--- src/rtl/tetris_pkg.sv ---
// Shared definitions for the tetris engine and its command issuer:
// engine command codes and the issuer's sequencing states.
package tetris_pkg;

    typedef enum logic [2:0] {
        CTRL_NONE = 3'd0,
        HOLD      = 3'd1,
        ROTATE    = 3'd2,
        LEFT      = 3'd3,
        RIGHT     = 3'd4,
        DOWN      = 3'd5,
        BAR       = 3'd6,
        START     = 3'd7
    } ctrl_e;

    typedef enum logic [2:0] {
        ST_IDLE,
        ST_DRIVE,
        ST_SETTLE,
        ST_START1,
        ST_START2
    } issuer_state_e;

    localparam int NUM_BTN = 6;
    localparam int CTRL_W  = 3;

endpackage

--- src/rtl/cmd_fifo.sv ---
// Small synchronous command queue with a first-word-fall-through head.
// Flush empties the queue and discards any push in the same cycle.
module cmd_fifo #(
    parameter int DEPTH = 4,
    parameter int WIDTH = 3
) (
    input  logic                     clk,
    input  logic                     reset,
    input  logic                     push_i,
    input  logic [WIDTH-1:0]         push_data_i,
    input  logic                     pop_i,
    input  logic                     flush_i,
    output logic                     full_o,
    output logic                     empty_o,
    output logic [WIDTH-1:0]         head_o,
    output logic [$clog2(DEPTH):0]   count_o
);

    localparam int AW = $clog2(DEPTH);
    localparam logic [AW:0] FULL_CNT = (AW+1)'(DEPTH);

    logic [WIDTH-1:0] mem_q [DEPTH];
    logic [AW-1:0]    wr_ptr_q;
    logic [AW-1:0]    rd_ptr_q;
    logic [AW:0]      count_q;
    logic             do_push;
    logic             do_pop;

    assign full_o  = (count_q == FULL_CNT);
    assign empty_o = (count_q == '0);
    assign head_o  = mem_q[rd_ptr_q];
    assign count_o = count_q;

    assign do_push = push_i && !full_o && !flush_i;
    assign do_pop  = pop_i && !empty_o && !flush_i;

    always_ff @(posedge clk) begin
        if (do_push) begin
            mem_q[wr_ptr_q] <= push_data_i;
        end
    end

    always_ff @(posedge clk or posedge reset) begin
        if (reset) begin
            wr_ptr_q <= '0;
            rd_ptr_q <= '0;
            count_q  <= '0;
        end else if (flush_i) begin
            wr_ptr_q <= '0;
            rd_ptr_q <= '0;
            count_q  <= '0;
        end else begin
            if (do_push) wr_ptr_q <= wr_ptr_q + AW'(1);
            if (do_pop)  rd_ptr_q <= rd_ptr_q + AW'(1);
            case ({do_push, do_pop})
                2'b10:   count_q <= count_q + (AW+1)'(1);
                2'b01:   count_q <= count_q - (AW+1)'(1);
                default: count_q <= count_q;
            endcase
        end
    end

endmodule

--- src/rtl/tetris_ctrl_issuer.sv ---
// Turns button edges, start and a gravity tick into queued engine commands,
// issuing each one as a single-cycle ctrl code when the engine is ready.
module tetris_ctrl_issuer
    import tetris_pkg::*;
#(
    parameter int unsigned DROP_PERIOD = 50_000_000,
    parameter int          FIFO_DEPTH  = 4,
    parameter int          SYNC_STAGES = 2
) (
    input  logic                          clk,
    input  logic                          reset,
    input  logic [NUM_BTN-1:0]            btn,
    input  logic                          start,
    input  logic                          ready,
    output logic [CTRL_W-1:0]             ctrl,
    output logic [$clog2(FIFO_DEPTH):0]   q_count,
    output logic                          busy
);

    localparam int          NIN       = NUM_BTN + 1;
    localparam logic [31:0] GRAV_LAST = 32'(DROP_PERIOD - 32'd1);

    logic [NIN-1:0]     sync_q [SYNC_STAGES];
    logic [NIN-1:0]     prev_q;
    logic [NIN-1:0]     edge_w;
    logic [NUM_BTN-1:0] pend_q, pend_d;
    logic               grav_pend_q, grav_pend_d;
    logic               start_pend_q, start_pend_d;
    logic [31:0]        grav_cnt_q, grav_cnt_d;
    logic               grav_wrap;
    issuer_state_e      state_q, state_d;
    logic [CTRL_W-1:0]  ctrl_q, ctrl_d;
    logic [NIN-1:0]     src_w;
    logic [NIN-1:0]     push_mask;
    logic [CTRL_W-1:0]  push_code;
    logic               push_en;
    logic               pop_w;
    logic               flush_w;
    logic               fifo_full;
    logic               fifo_empty;
    logic [CTRL_W-1:0]  fifo_head;

    // Bit NUM_BTN of the chain carries start alongside the buttons.
    always_ff @(posedge clk or posedge reset) begin
        if (reset) begin
            for (int i = 0; i < SYNC_STAGES; i++) sync_q[i] <= '0;
            prev_q <= '0;
        end else begin
            sync_q[0] <= {start, btn};
            for (int i = 1; i < SYNC_STAGES; i++) sync_q[i] <= sync_q[i-1];
            prev_q <= sync_q[SYNC_STAGES-1];
        end
    end

    assign edge_w    = sync_q[SYNC_STAGES-1] & ~prev_q;
    assign grav_wrap = (grav_cnt_q == GRAV_LAST);
    assign src_w     = {grav_pend_q, pend_q};

    // Scan high to low so the lowest set index (highest priority) wins.
    always_comb begin
        push_mask = '0;
        push_code = CTRL_NONE;
        for (int i = NIN - 1; i >= 0; i--) begin
            if (src_w[i]) begin
                push_mask    = '0;
                push_mask[i] = 1'b1;
                push_code    = (i == NUM_BTN) ? DOWN : CTRL_W'(i + 1);
            end
        end
    end

    assign push_en = (|src_w) && !fifo_full && !flush_w;

    always_comb begin
        if (flush_w) begin
            pend_d       = edge_w[NUM_BTN-1:0];
            grav_pend_d  = 1'b0;
            start_pend_d = edge_w[NUM_BTN];
            grav_cnt_d   = '0;
        end else begin
            pend_d       = (pend_q & ~(push_en ? push_mask[NUM_BTN-1:0] : '0))
                           | edge_w[NUM_BTN-1:0];
            grav_pend_d  = (grav_pend_q & ~(push_en & push_mask[NUM_BTN])) | grav_wrap;
            start_pend_d = start_pend_q | edge_w[NUM_BTN];
            grav_cnt_d   = grav_wrap ? '0 : grav_cnt_q + 32'd1;
        end
    end

    always_comb begin
        state_d = state_q;
        ctrl_d  = CTRL_NONE;
        flush_w = 1'b0;
        pop_w   = 1'b0;
        case (state_q)
            ST_IDLE: begin
                if (start_pend_q) begin
                    flush_w = 1'b1;
                    ctrl_d  = START;
                    state_d = ST_START1;
                end else if (ready && !fifo_empty) begin
                    pop_w   = 1'b1;
                    ctrl_d  = fifo_head;
                    state_d = ST_DRIVE;
                end
            end
            ST_DRIVE:  state_d = ST_SETTLE;
            ST_SETTLE: state_d = ST_IDLE;
            ST_START1: begin
                ctrl_d  = START;
                state_d = ST_START2;
            end
            ST_START2: state_d = ST_SETTLE;
            default:   state_d = ST_IDLE;
        endcase
    end

    always_ff @(posedge clk or posedge reset) begin
        if (reset) begin
            state_q      <= ST_IDLE;
            ctrl_q       <= CTRL_NONE;
            pend_q       <= '0;
            grav_pend_q  <= 1'b0;
            start_pend_q <= 1'b0;
            grav_cnt_q   <= '0;
        end else begin
            state_q      <= state_d;
            ctrl_q       <= ctrl_d;
            pend_q       <= pend_d;
            grav_pend_q  <= grav_pend_d;
            start_pend_q <= start_pend_d;
            grav_cnt_q   <= grav_cnt_d;
        end
    end

    cmd_fifo #(
        .DEPTH (FIFO_DEPTH),
        .WIDTH (CTRL_W)
    ) u_fifo (
        .clk         (clk),
        .reset       (reset),
        .push_i      (push_en),
        .push_data_i (push_code),
        .pop_i       (pop_w),
        .flush_i     (flush_w),
        .full_o      (fifo_full),
        .empty_o     (fifo_empty),
        .head_o      (fifo_head),
        .count_o     (q_count)
    );

    assign ctrl = ctrl_q;
    assign busy = (state_q != ST_IDLE);

endmodule
--- config.mk ---
export PLATFORM = ihp-sg13g2
export DESIGN_NAME = tetris_ctrl_issuer
export DESIGN_NICKNAME = d
export VERILOG_FILES = /design/src/rtl/tetris_pkg.sv /design/src/rtl/cmd_fifo.sv /design/src/rtl/tetris_ctrl_issuer.sv
export SDC_FILE = /design/constraint.sdc
export NUM_CORES = 1
export LEC_CHECK = 0
export ABC_AREA = 1
export BUFFER_PORTS_ARGS = -buffer_cell sg13g2_buf_2
export CAP_MARGIN = 10
export CORE_ASPECT_RATIO = 0.9
export CORE_MARGIN = 24
export CORE_UTILIZATION = 53
export DETAILED_ROUTE_END_ITERATION = 7
export PLACE_DENSITY_LB_ADDON = 0.15
export SLEW_MARGIN = 10
export SYNTH_ARGS = -nofsm -noshare
export SYNTH_HDL_FRONTEND = slang
export SYNTH_SLANG_ARGS = --single-unit
export TNS_END_PERCENT = 30
--- constraint.sdc ---
create_clock -name clk -period 1.75 [get_ports clk]
set_input_delay 0.175 -clock clk [delete_from_list [all_inputs] [get_ports clk]]
set_output_delay 0.175 -clock clk [all_outputs]
set_load 0.1 [all_outputs]
-- After elaboration in Yosys (flattened, before gate mapping)
Memories as Yosys holds them, arrays and structs flattened.
Index checks and enable logic that the tools add are counted.
- register bits after elaboration: 74
- RAM bits: 12
- input port bits: 10
- output and inout bits: 7
- logic and storage cells: 93
- memories: 1
- add/sub/neg operators: 5
- equality and inequality tests: 8
- multiplexer cells: 39
- bitwise gates (word level): 10
- reductions and logical operators: 18
- memory list (memory ; depth ; bits a word ; rd ports ; clocked after Yosys merged registers in ; wr ports ; RTL line ; source):
    u_fifo.mem_q ; 4 ; 3 ; 1 ; 0 ; 1 ; cmd_fifo.sv:22 ; logic [WIDTH-1:0] mem_q [DEPTH];
- operators by type and width (kind ; count):
    $mux W32 ; 2
    $mux W7 ; 7
    $mux W3 ; 12
    $add A32 B1 Y32 const B ; 1
    $eq A32 B26 Y1 const B ; 1
    $mux W6 ; 2
    $pmux W3 S2 ; 2
    $mux W1 ; 9
    $pmux W3 S3 ; 1
    $mux W2 ; 4
    $and A7 B7 Y7 ; 1
    $logic_and A1 B1 Y1 ; 7
    $not A7 Y7 ; 1
    $reduce_or A7 Y1 ; 1
    $and A6 B6 Y6 ; 1
    $eq A3 B3 Y1 const B ; 2
    $logic_not A3 Y1 ; 2
    $not A6 Y6 ; 1
    $or A6 B6 Y6 ; 1
    $reduce_bool A3 Y1 ; 2
    $add A2 B1 Y2 const B ; 2
    $reduce_bool A2 Y1 ; 2
    $add A3 B1 Y3 const B ; 1
    $eq A3 B1 Y1 const B ; 1
    10 further kinds ; 14

-- Longest topological paths before layout
Gate-level depths: netlist (run 1).
- depth after elaboration: 12
- mapped depth: 12

-- Hierarchy
A second synthesis (run 1) with hierarchy kept.
- cell total of the unflattened synthesis: 389
- area total of the unflattened synthesis: 6689.6 sq um
- by module, submodules not included (module ; times used ; cells an instance ; area each (sq um) ; seq. area each (sq um)):
    tetris_ctrl_issuer ; 1 ; 270 ; 4942.4 ; 3282.2
    cmd_fifo ; 1 ; 119 ; 1747.2 ; 930.8

-- Worst setup path after synthesis (run 1)
OpenSTA, ideal clock, no wires.
- kind: register to register
- start: reg grav_cnt_q[0]
- end: reg grav_cnt_q[31]
- arrival time: 1.689 ns
- path slack: -0.058 ns
- cell stages (with the launch flop): 12
- buffers on the path: 0
- clock period less this slack: 1.808 ns
- cell sequence: dfrbpq_1 -> nand3_1 -> nor3_2 -> nand4_1 -> nor3_2 -> nand4_1 -> nor3_2 -> nand4_1 -> nor3_2 -> nand3_1 -> nand2b_1 -> nor2b_2
- longest elaborated chain between the ends: 3
- elaborated cells between the ends (all ways): 4
- classes of those cells: add/sub: 1; eq/ne: 1; mux: 2
- RTL lines (what ; RTL line ; source):
    from (decl) ; tetris_ctrl_issuer.sv:29 ; logic [31:0] grav_cnt_q, grav_cnt_d;
    from (signal assigned) ; tetris_ctrl_issuer.sv:131 ; grav_cnt_q <= grav_cnt_d;
    $add A32 B1 Y32 / $eq A32 B26 Y1 (equally long branches) ; tetris_ctrl_issuer.sv:85, tetris_ctrl_issuer.sv:56 ;
    $mux W32 * ; tetris_ctrl_issuer.sv:85 ; grav_cnt_d = grav_wrap ? '0 : grav_cnt_q + 32'd1;
    $mux W32 * ; tetris_ctrl_issuer.sv:75 ; if (flush_w) begin
    net grav_cnt_d[31] ; tetris_ctrl_issuer.sv:29 ;
Mark *: on every way through the listed nets, which the timed path passes. The rest lies on a longest branch.
A chain may end at the register's enable or synchronous reset.

-- Worst setup path in the final report (run 1)
- start: reg grav_cnt_q[1]
- end: reg grav_cnt_q[31]
The elaborated chain is that of the path after synthesis.

==> results by group, run 1 <==
Status
  • Status: complete, but fails checks
  • Violations in the final reports: max-fanout violations

Synth
  • Synth area leaders: dfrbpq_1 (64%), nor3_1 (4.8%), nor2_1 (4.8%), nand2_1 (4.4%), o21ai_1 (4.4%)
  • Cell area after synthesis: 6550 um^2
  • Post-synth top area cell: dfrbpq_1
  • Sequential share of the synthesized area: 64.3%
  • Synth Instances: 366
  • Count leader, synth: dfrbpq_1
  • Count of cell types in the netlist: 23
  • Top FF cell, synth: dfrbpq_1
  • Mean Syn Cell Area: 17.9 um^2
  • Synth top cells by count: dfrbpq_1 (86), inv_1 (50), nor2_1 (43)
  • Yosys warnings: 1
  • Share of the synthesized area in the top cell type: 64.3%
  • Synth Register Bits: 86

Layout
  • # diodes: 0
  • Final #Nets: 458
  • Finished Core Util: around 63%
  • Fill cells: around 600
  • Layout cell share with drive strength beyond 1: 10.5%
  • Area Overhead vs Synth: 15.6%

Critical path
  • Worst Path Arrival: between 1.5 and 2 ns
  • Critical path capture point type: flop
  • WS Path Type: flop to flop
  • FF-to-FF Start: grav_cnt_q[1]$_DFF_PP0_
  • CP max FO: 5
  • Setup crit start: grav_cnt_q[1]$_DFF_PP0_
  • Worst path required time: 1.96 ns
  • Startpoint types: flop
  • R2R Setup Slk: 0.01 ns

STA
  • Setup ws final: 0.0148 ns
  • Max-fanout violation count: 1
  • Final Hold Violating Endpoints: 0
  • Setup violators final: 0
  • Tcrit/Tclk final: 99.2%
  • Slew of the pin with the lowest slew margin: 0.308 ns
  • Max_slew headroom: 87.7%
  • RSZ-0062 raised after global routing: true
  • Final Slew Violations: 0
  • Fmax: ~580 MHz
  • Min Tclk post-route: ~1.7 ns
  • Clk_skew: 0.00438 ns

Drt
  • # DRC: 0
  • WL/cell: 19.9 um
  • 1st-pass router iterations: 4
  • Initial DRC Count: roughly 150
  • Vias/cell: approximately 5.7
  • Routed WL: 9080 um
  • Antenna-violating nets left: 0
  • DR vias: 2584

Global route
  • Antenna violations before repair: 0
  • Total track usage: 5.20%
  • Overflow after GRT: 0
  • Largest net degree at the start of global routing: 17
  • First-pass GRT wire length: between 15000 and 20000 um
  • Number of global-route vias before repair: ~2700

Power and ir drop
  • Leakage: 315 nW
  • Maximum VDD drop: 12100 uV
  • Power Dens Cells: just under 800 nW/um^2
  • Tot Pwr: 5.91 mW

Floorplanning
  • Die X-Extent: approximately 170 um
  • Row count: 27
  • Die Height: 153 um
  • Initial Util: 54.8%
  • Top Ports: 17
  • Core box area: 12000 um^2
  • Die area: 25400 um^2
  • # Taps: 0

Clocking
  • CTS buffer count: 17
  • CTS root buffer: buf_4
  • Clock latency on the worst-skew pair: roughly 0.33 ns
  • Sink Count: 86
  • Clk slew on worst S/H paths: 0.03 ns
  • H-tree depth: 4
  • Clock Path Buffers: 2
  • CTS tree: built

Worst hold path
  • Hold path start: ready
  • Worst min-delay path class: primary input to flop

Placed design
  • Post-place setup slack: -0.0336 ns
  • Final Wtd Congestion: 0.460
  • Placed wire-length estimate: 6640 um
  • Port buffer count: 16

Run
  • Max-cap violation count: 0
-- per-layer routing --
metal | vias up | wire length [um] | GRT usage (%)
Metal1 | 1435 | - | -
Metal2 | 1119 | 4830 | 12.3
Metal3 | 30 | 4060 | 8.78
Metal4 | 0 | 192 | 0
Metal5 | - | 0 | 0
-- registers in the layout, indices dropped and copies added, names as in the netlist --
signal	cells
u_fifo.wr_ptr_q	2
sync_q	14
start_pend_q	1
grav_pend_q	1
state_q	3
grav_cnt_q	32
u_fifo.mem_q	12
u_fifo.count_o	3
prev_q	7
pend_q	6
ctrl	3
u_fifo.rd_ptr_q	2
-- cells by family (layout without fill, tap and decap cells) --
| kind of cell | after synthesis | in the layout | share of synthesized area [%] |
|---|---|---|---|
| flops | 86 | 86 | 64.3 |
| simple gates | 163 | 163 | 21.4 |
| other cells | 1 | 12 | 0.111 |
| buf+inv | 55 | 134 | 4.71 |
| mux | 6 | 6 | 1.66 |
| compound gates | 53 | 53 | 7.39 |
| xor+xnor | 2 | 2 | 0.443 |
-- repair_timing --
action	4_1_cts	5_1_grt
gates cloned	0	0
pin swaps	0	1
setup buffers	1	7
endpoints found under the hold margin	7	0
hold buffers	7	0
setup endpoints to repair	2	11
resized for setup	0	7
-- cells in the final DEF (no fill, tap or decap), types with 6 or more instances in the layout --
cell,n
a21oi_1,20
buf_1,31
buf_2,19
buf_8,16
dfrbpq_1,84
dlygate4sd3_1,7
inv_1,60
mux2_1,6
nand2_1,39
nand2b_1,8
nand3_1,9
nand4_1,7
nor2_1,42
nor3_1,34
nor3_2,6
o21ai_1,32
tiehi,12
-- final cells by class --
cell class	instances	area, um^2	share of cell area (%)
flip-flops and latches	86	4220	55.7
multi-input cells	224	2040	27.0
repair buffers	57	512	6.75
clock buffers	17	392	5.17
inverters	50	272	3.59
tie cells	12	87.1	1.15
clock inverters	10	54.4	0.718
-- worst max-delay path: stages, from the launching register on --
cell and delay, ns:
dfrbpq_2 0.19, nand3_1 0.11, nor3_2 0.10, nand4_1 0.16, nor3_2 0.12, nand4_1 0.16, nor3_2 0.13, nand4_1 0.17
nor3_2 0.19, nand3_1 0.14, nand2b_1 0.06, nor2b_2 0.09
-- final timing paths --
| kind | end | cells after the start |
|---|---|---|
| min in group asynchronous | grav_cnt_q[29]$_DFF_PP0_ | 2 |
| worst max-delay path | grav_cnt_q[31]$_DFF_PP0_ | 11 |
| worst min-delay path | state_q[0]$_DFFE_PP0P_ | 5 |
| max in group asynchronous | ctrl[2]$_DFF_PP0_ | 4 |
| worst max register to register | grav_cnt_q[31]$_DFF_PP0_ | 11 |
| worst min register to register | sync_q[3]$_DFF_PP0_ | 0 |
-- report_power, final --
group / switching (mW) / internal, mW / total, mW
Clock: 0.493 / 0.706 / 1.20
Combinational: 0.909 / 0.414 / 1.32
Sequential: 0.161 / 3.23 / 3.39
-- through the flow --
stage	cells	area (um^2)	setup TNS [ns]	hold WS [ns]
floorplan	377	6630	-0.0581	0.184
global route	456	7580	-0.868	0.156
global placement	414	6930	0	0.184
detailed placement	414	6930	-0.0336	0.184
finish	456	7580	0	0.149
CTS	449	7500	-0.00258	0.134
Power figures use the tool's default switching activity.
==> run 2, diff against run 1 <==
==> constraint.sdc (replaced) <==
create_clock -name clk -period 1.75 [get_ports clk]
set_input_delay 0.4375 -clock clk [delete_from_list [all_inputs] [get_ports clk]]
set_output_delay 0.4375 -clock clk [all_outputs]
set_load 0.1 [all_outputs]
==> run 2 against run 1 <==
The flow still finishes with violations (max-fanout violations). Final area fell by 1.2%. Sequential cell count did not move. Clock skew rose by 0.0010 ns. Critical path depth rose by 1. Cell count is 0.44% lower. Hold slack gained 0.041 ns. Via count decreased by 0.93%. Clock-buffer cell count unchanged. Die area unchanged. Largest cell class unchanged. Highest routed layer is now Metal5.
==> results by group, run 2 (synthesis results as in run 1) <==
Status
  • Status: complete, but fails checks
  • Violations in the final reports: max-fanout violations

Placed design
  • Placed Cells: 416 (+0.48%)
  • Placed wire-length estimate: 6600 um (-0.59%)
  • Port buffer count: 16 (unchanged)
  • Final Wtd Congestion: 0.468 (+1.9%)

Critical path
  • R2R Setup Slk: 0.005 ns (about the same)
  • Crit-path cells: nand3_1 -> nor3_2 -> nand4_1 -> nor3_2 -> nand4_1 -> nor3_2 -> nand4_1 -> buf_2 -> nor3_2 -> nand2_1 -> nor2b_1 -> nor3_1
  • R2r endpoint: grav_cnt_q[30]$_DFF_PP0_
  • Startpoint types: flop
  • WP depth: 12 (+1)
  • Critical path capture point type: flop
  • R2R depth: 12 (+1)
  • Crit path buffers/inverters: 1 (+1)
  • Worst Path Arrival: 1.95 ns (about the same)
  • CP top delay family: simple AND/OR/NAND/NOR gates
  • Worst path required time: 1.96 ns (about the same)
  • WS Path Type: flop to flop
  • FF-to-FF Start: grav_cnt_q[1]$_DFF_PP0_
  • Setup crit start: grav_cnt_q[1]$_DFF_PP0_
  • CP max FO: 4 (-1)
  • Critical path's slowest cell: dfrbpq_2
  • Crit-path most repeated cell: nor3_2
  • Max stage delay on crit path: 0.19 ns (about the same)

Clocking
  • H-tree depth: 4 (unchanged)
  • Clock Path Buffers: 2 (unchanged)
  • CTS buffer count: 17 (unchanged)
  • CTS tree: built
  • Clk slew on worst S/H paths: 0.03 ns (about the same)
  • Sink Count: 86 (unchanged)
  • Clock latency on the worst-skew pair: 0.33 ns (about the same)
  • CTS root buffer: buf_4

Global route
  • Largest net degree at the start of global routing: 17 (unchanged)
  • First-pass GRT wire length: 14800 um (-2.2%)
  • Total track usage: 5.11% (-0.090 points)
  • Antenna violations before repair: 0 (unchanged)
  • Overflow after GRT: 0 (unchanged)
  • Number of global-route vias before repair: 2633 (-2.6%)

Layout
  • Largest register FFs: 32 (unchanged)
  • Finished Core Util: 62.6% (-0.76 points)
  • Commonest non-fill, non-tap cells in the layout: dfrbpq_1 (83), inv_1 (59), nor2_1 (42)
  • Fill cells: 619 (+3.7%)
  • Layout Cells excl Fill: 454 (-0.44%)
  • Final #Nets: 456 (-0.44%)
  • Most flops, register: grav_cnt_q
  • Area occupied by multi-input gates: 2030 um^2 (-0.71%)
  • Most common cell after layout, fill and taps aside: dfrbpq_1
  • Layout cell share with drive strength beyond 1: 10.1% (-0.39 points)
  • # diodes: 0 (unchanged)
  • Reg area: 4220 um^2 (about the same)
  • Area Overhead vs Synth: 14.2%
  • Regs by FF count: grav_cnt_q (32), sync_q (14), u_fifo.mem_q (12)

Worst hold path
  • Hold path start: btn[0]
  • Hold EP: sync_q[7]$_DFF_PP0_
  • Hold depth: 1 (-4)
  • Worst min-delay path class: primary input to flop

STA
  • Min Tclk post-route: 1.74 ns (+0.00942 ns)
  • Clk_skew: 0.00542 ns (+0.00103 ns)
  • Max_slew headroom: 86.8% (-0.92 points)
  • Final Slew Violations: 0 (unchanged)
  • Hold WS: 0.190 ns (+0.0408 ns)
  • Tcrit/Tclk final: 99.7% (+0.54 points)
  • Total Neg Setup Slack: 0 ns (unchanged)
  • RSZ-0062 raised after global routing: true
  • Setup violators final: 0 (unchanged)
  • Fmax: 573 MHz (-0.54%)
  • Slew of the pin with the lowest slew margin: 0.331 ns (+0.0231 ns)
  • Final Hold Violating Endpoints: 0 (unchanged)
  • Max-fanout violation count: 1 (unchanged)

Power and ir drop
  • Sw power: 1.56 mW (-0.13%)
  • Maximum VDD drop: 13500 uV (+11%)
  • Leakage: 314 nW (-0.14%)
  • Switching share of power: 26.4% (about the same)
  • Clk network pwr share: 20.3% (about the same)
  • Share of power burned in registers: 57.4% (about the same)
  • Power Dens Cells: 789 nW/um^2 (+1.1%)
  • Combinational share of power: 22.3% (about the same)
  • Tot Pwr: 5.91 mW (about the same)
  • Int Pwr: 4.35 mW (about the same)

Drt
  • Vias/cell: 5.64 (-0.49%)
  • # DRC: 0 (unchanged)
  • Routed WL: 9010 um (-0.85%)
  • Initial DRC Count: 125 (-15%)
  • DR vias: 2560 (-0.93%)
  • WL/cell: 19.8 um (-0.41%)
  • Antenna-violating nets left: 0 (unchanged)
  • 1st-pass router iterations: 4 (unchanged)

Floorplanning
  • Row count: 27 (unchanged)
  • Top Ports: 17 (unchanged)
  • Die area: 25400 um^2 (unchanged)
  • Die Height: 153 um (unchanged)
  • Initial Util: 54.8% (unchanged)
  • # Taps: 0 (unchanged)
  • Die X-Extent: 165 um (unchanged)
  • Core box area: 12000 um^2 (unchanged)

Run
  • Max-cap violation count: 0 (unchanged)
==> run 2: cell types whose count changed in the layout (fill, tap and decap cells not counted), sizes merged <==
| cell | previous run | this run |
|---|---|---|
| dlygate4sd3 | 7 | 0 |
| buf | 67 | 72 |
==> run 2: worst max path at each step <==
| stage | endpoint | slack (ns) |
|---|---|---|
| 2_1_floorplan | grav_cnt_q[31]$_DFF_PP0_ | -0.06 |
| 3_3_place_gp | grav_cnt_q[30]$_DFF_PP0_ | 0.06 |
| 3_5_place_dp | grav_cnt_q[30]$_DFF_PP0_ | -0.02 |
| 4_1_cts | grav_cnt_q[30]$_DFF_PP0_ | 0.02 |
| 5_1_grt | grav_cnt_q[30]$_DFF_PP0_ | -0.17 |
| 6_report | grav_cnt_q[30]$_DFF_PP0_ | 0.005 |
==> run 2: cell type report <==
| class | count | share of cell area [%] |
|---|---|---|
| multi-input cells | 224 | 27.1 |
| repair buffers | 55 | 5.77 |
| inverters | 50 | 3.66 |
| clock inverters | 10 | 0.727 |
| tie cells | 12 | 1.16 |
| flip-flops and latches | 86 | 56.4 |
| clock buffers | 17 | 5.24 |
==> run 2: power by group through the flow <==
stage / logic, mW / clock network (mW) / registers, mW
global route: 1.46 / 1.31 / 3.42
detailed placement: 1.31 / 0 / 3.41
CTS: 1.31 / 1.23 / 3.39
finish: 1.32 / 1.20 / 3.39
global placement: 1.29 / 0 / 3.40
floorplan: 0.800 / 0 / 3.58
==> run 2: per-layer routing <==
metal,GRT usage (%),up-vias,routed length (um)
Metal5,0,-,6
Metal4,0,2,150
Metal3,8.64,20,4080
Metal2,12.1,1106,4770
Metal1,-,1432,-
==> run 2: timing repair <==
item | 4_1_cts | 5_1_grt
gates cloned | 0 | 0
pin swaps | 0 | 2
setup buffers | 1 | 10
hold buffers | 0 | 0
gates resized for setup | 0 | 5
endpoints found under the setup margin | 2 | 8
==> run 2: per-stage QoR <==
stage               area [um^2]  worst slack (ns)
finish                     7490           0.00536
global route               7490            -0.174
CTS                        7400            0.0163
detailed placement         6950           -0.0177
global placement           6950            0.0593
floorplan                  6640           -0.0581
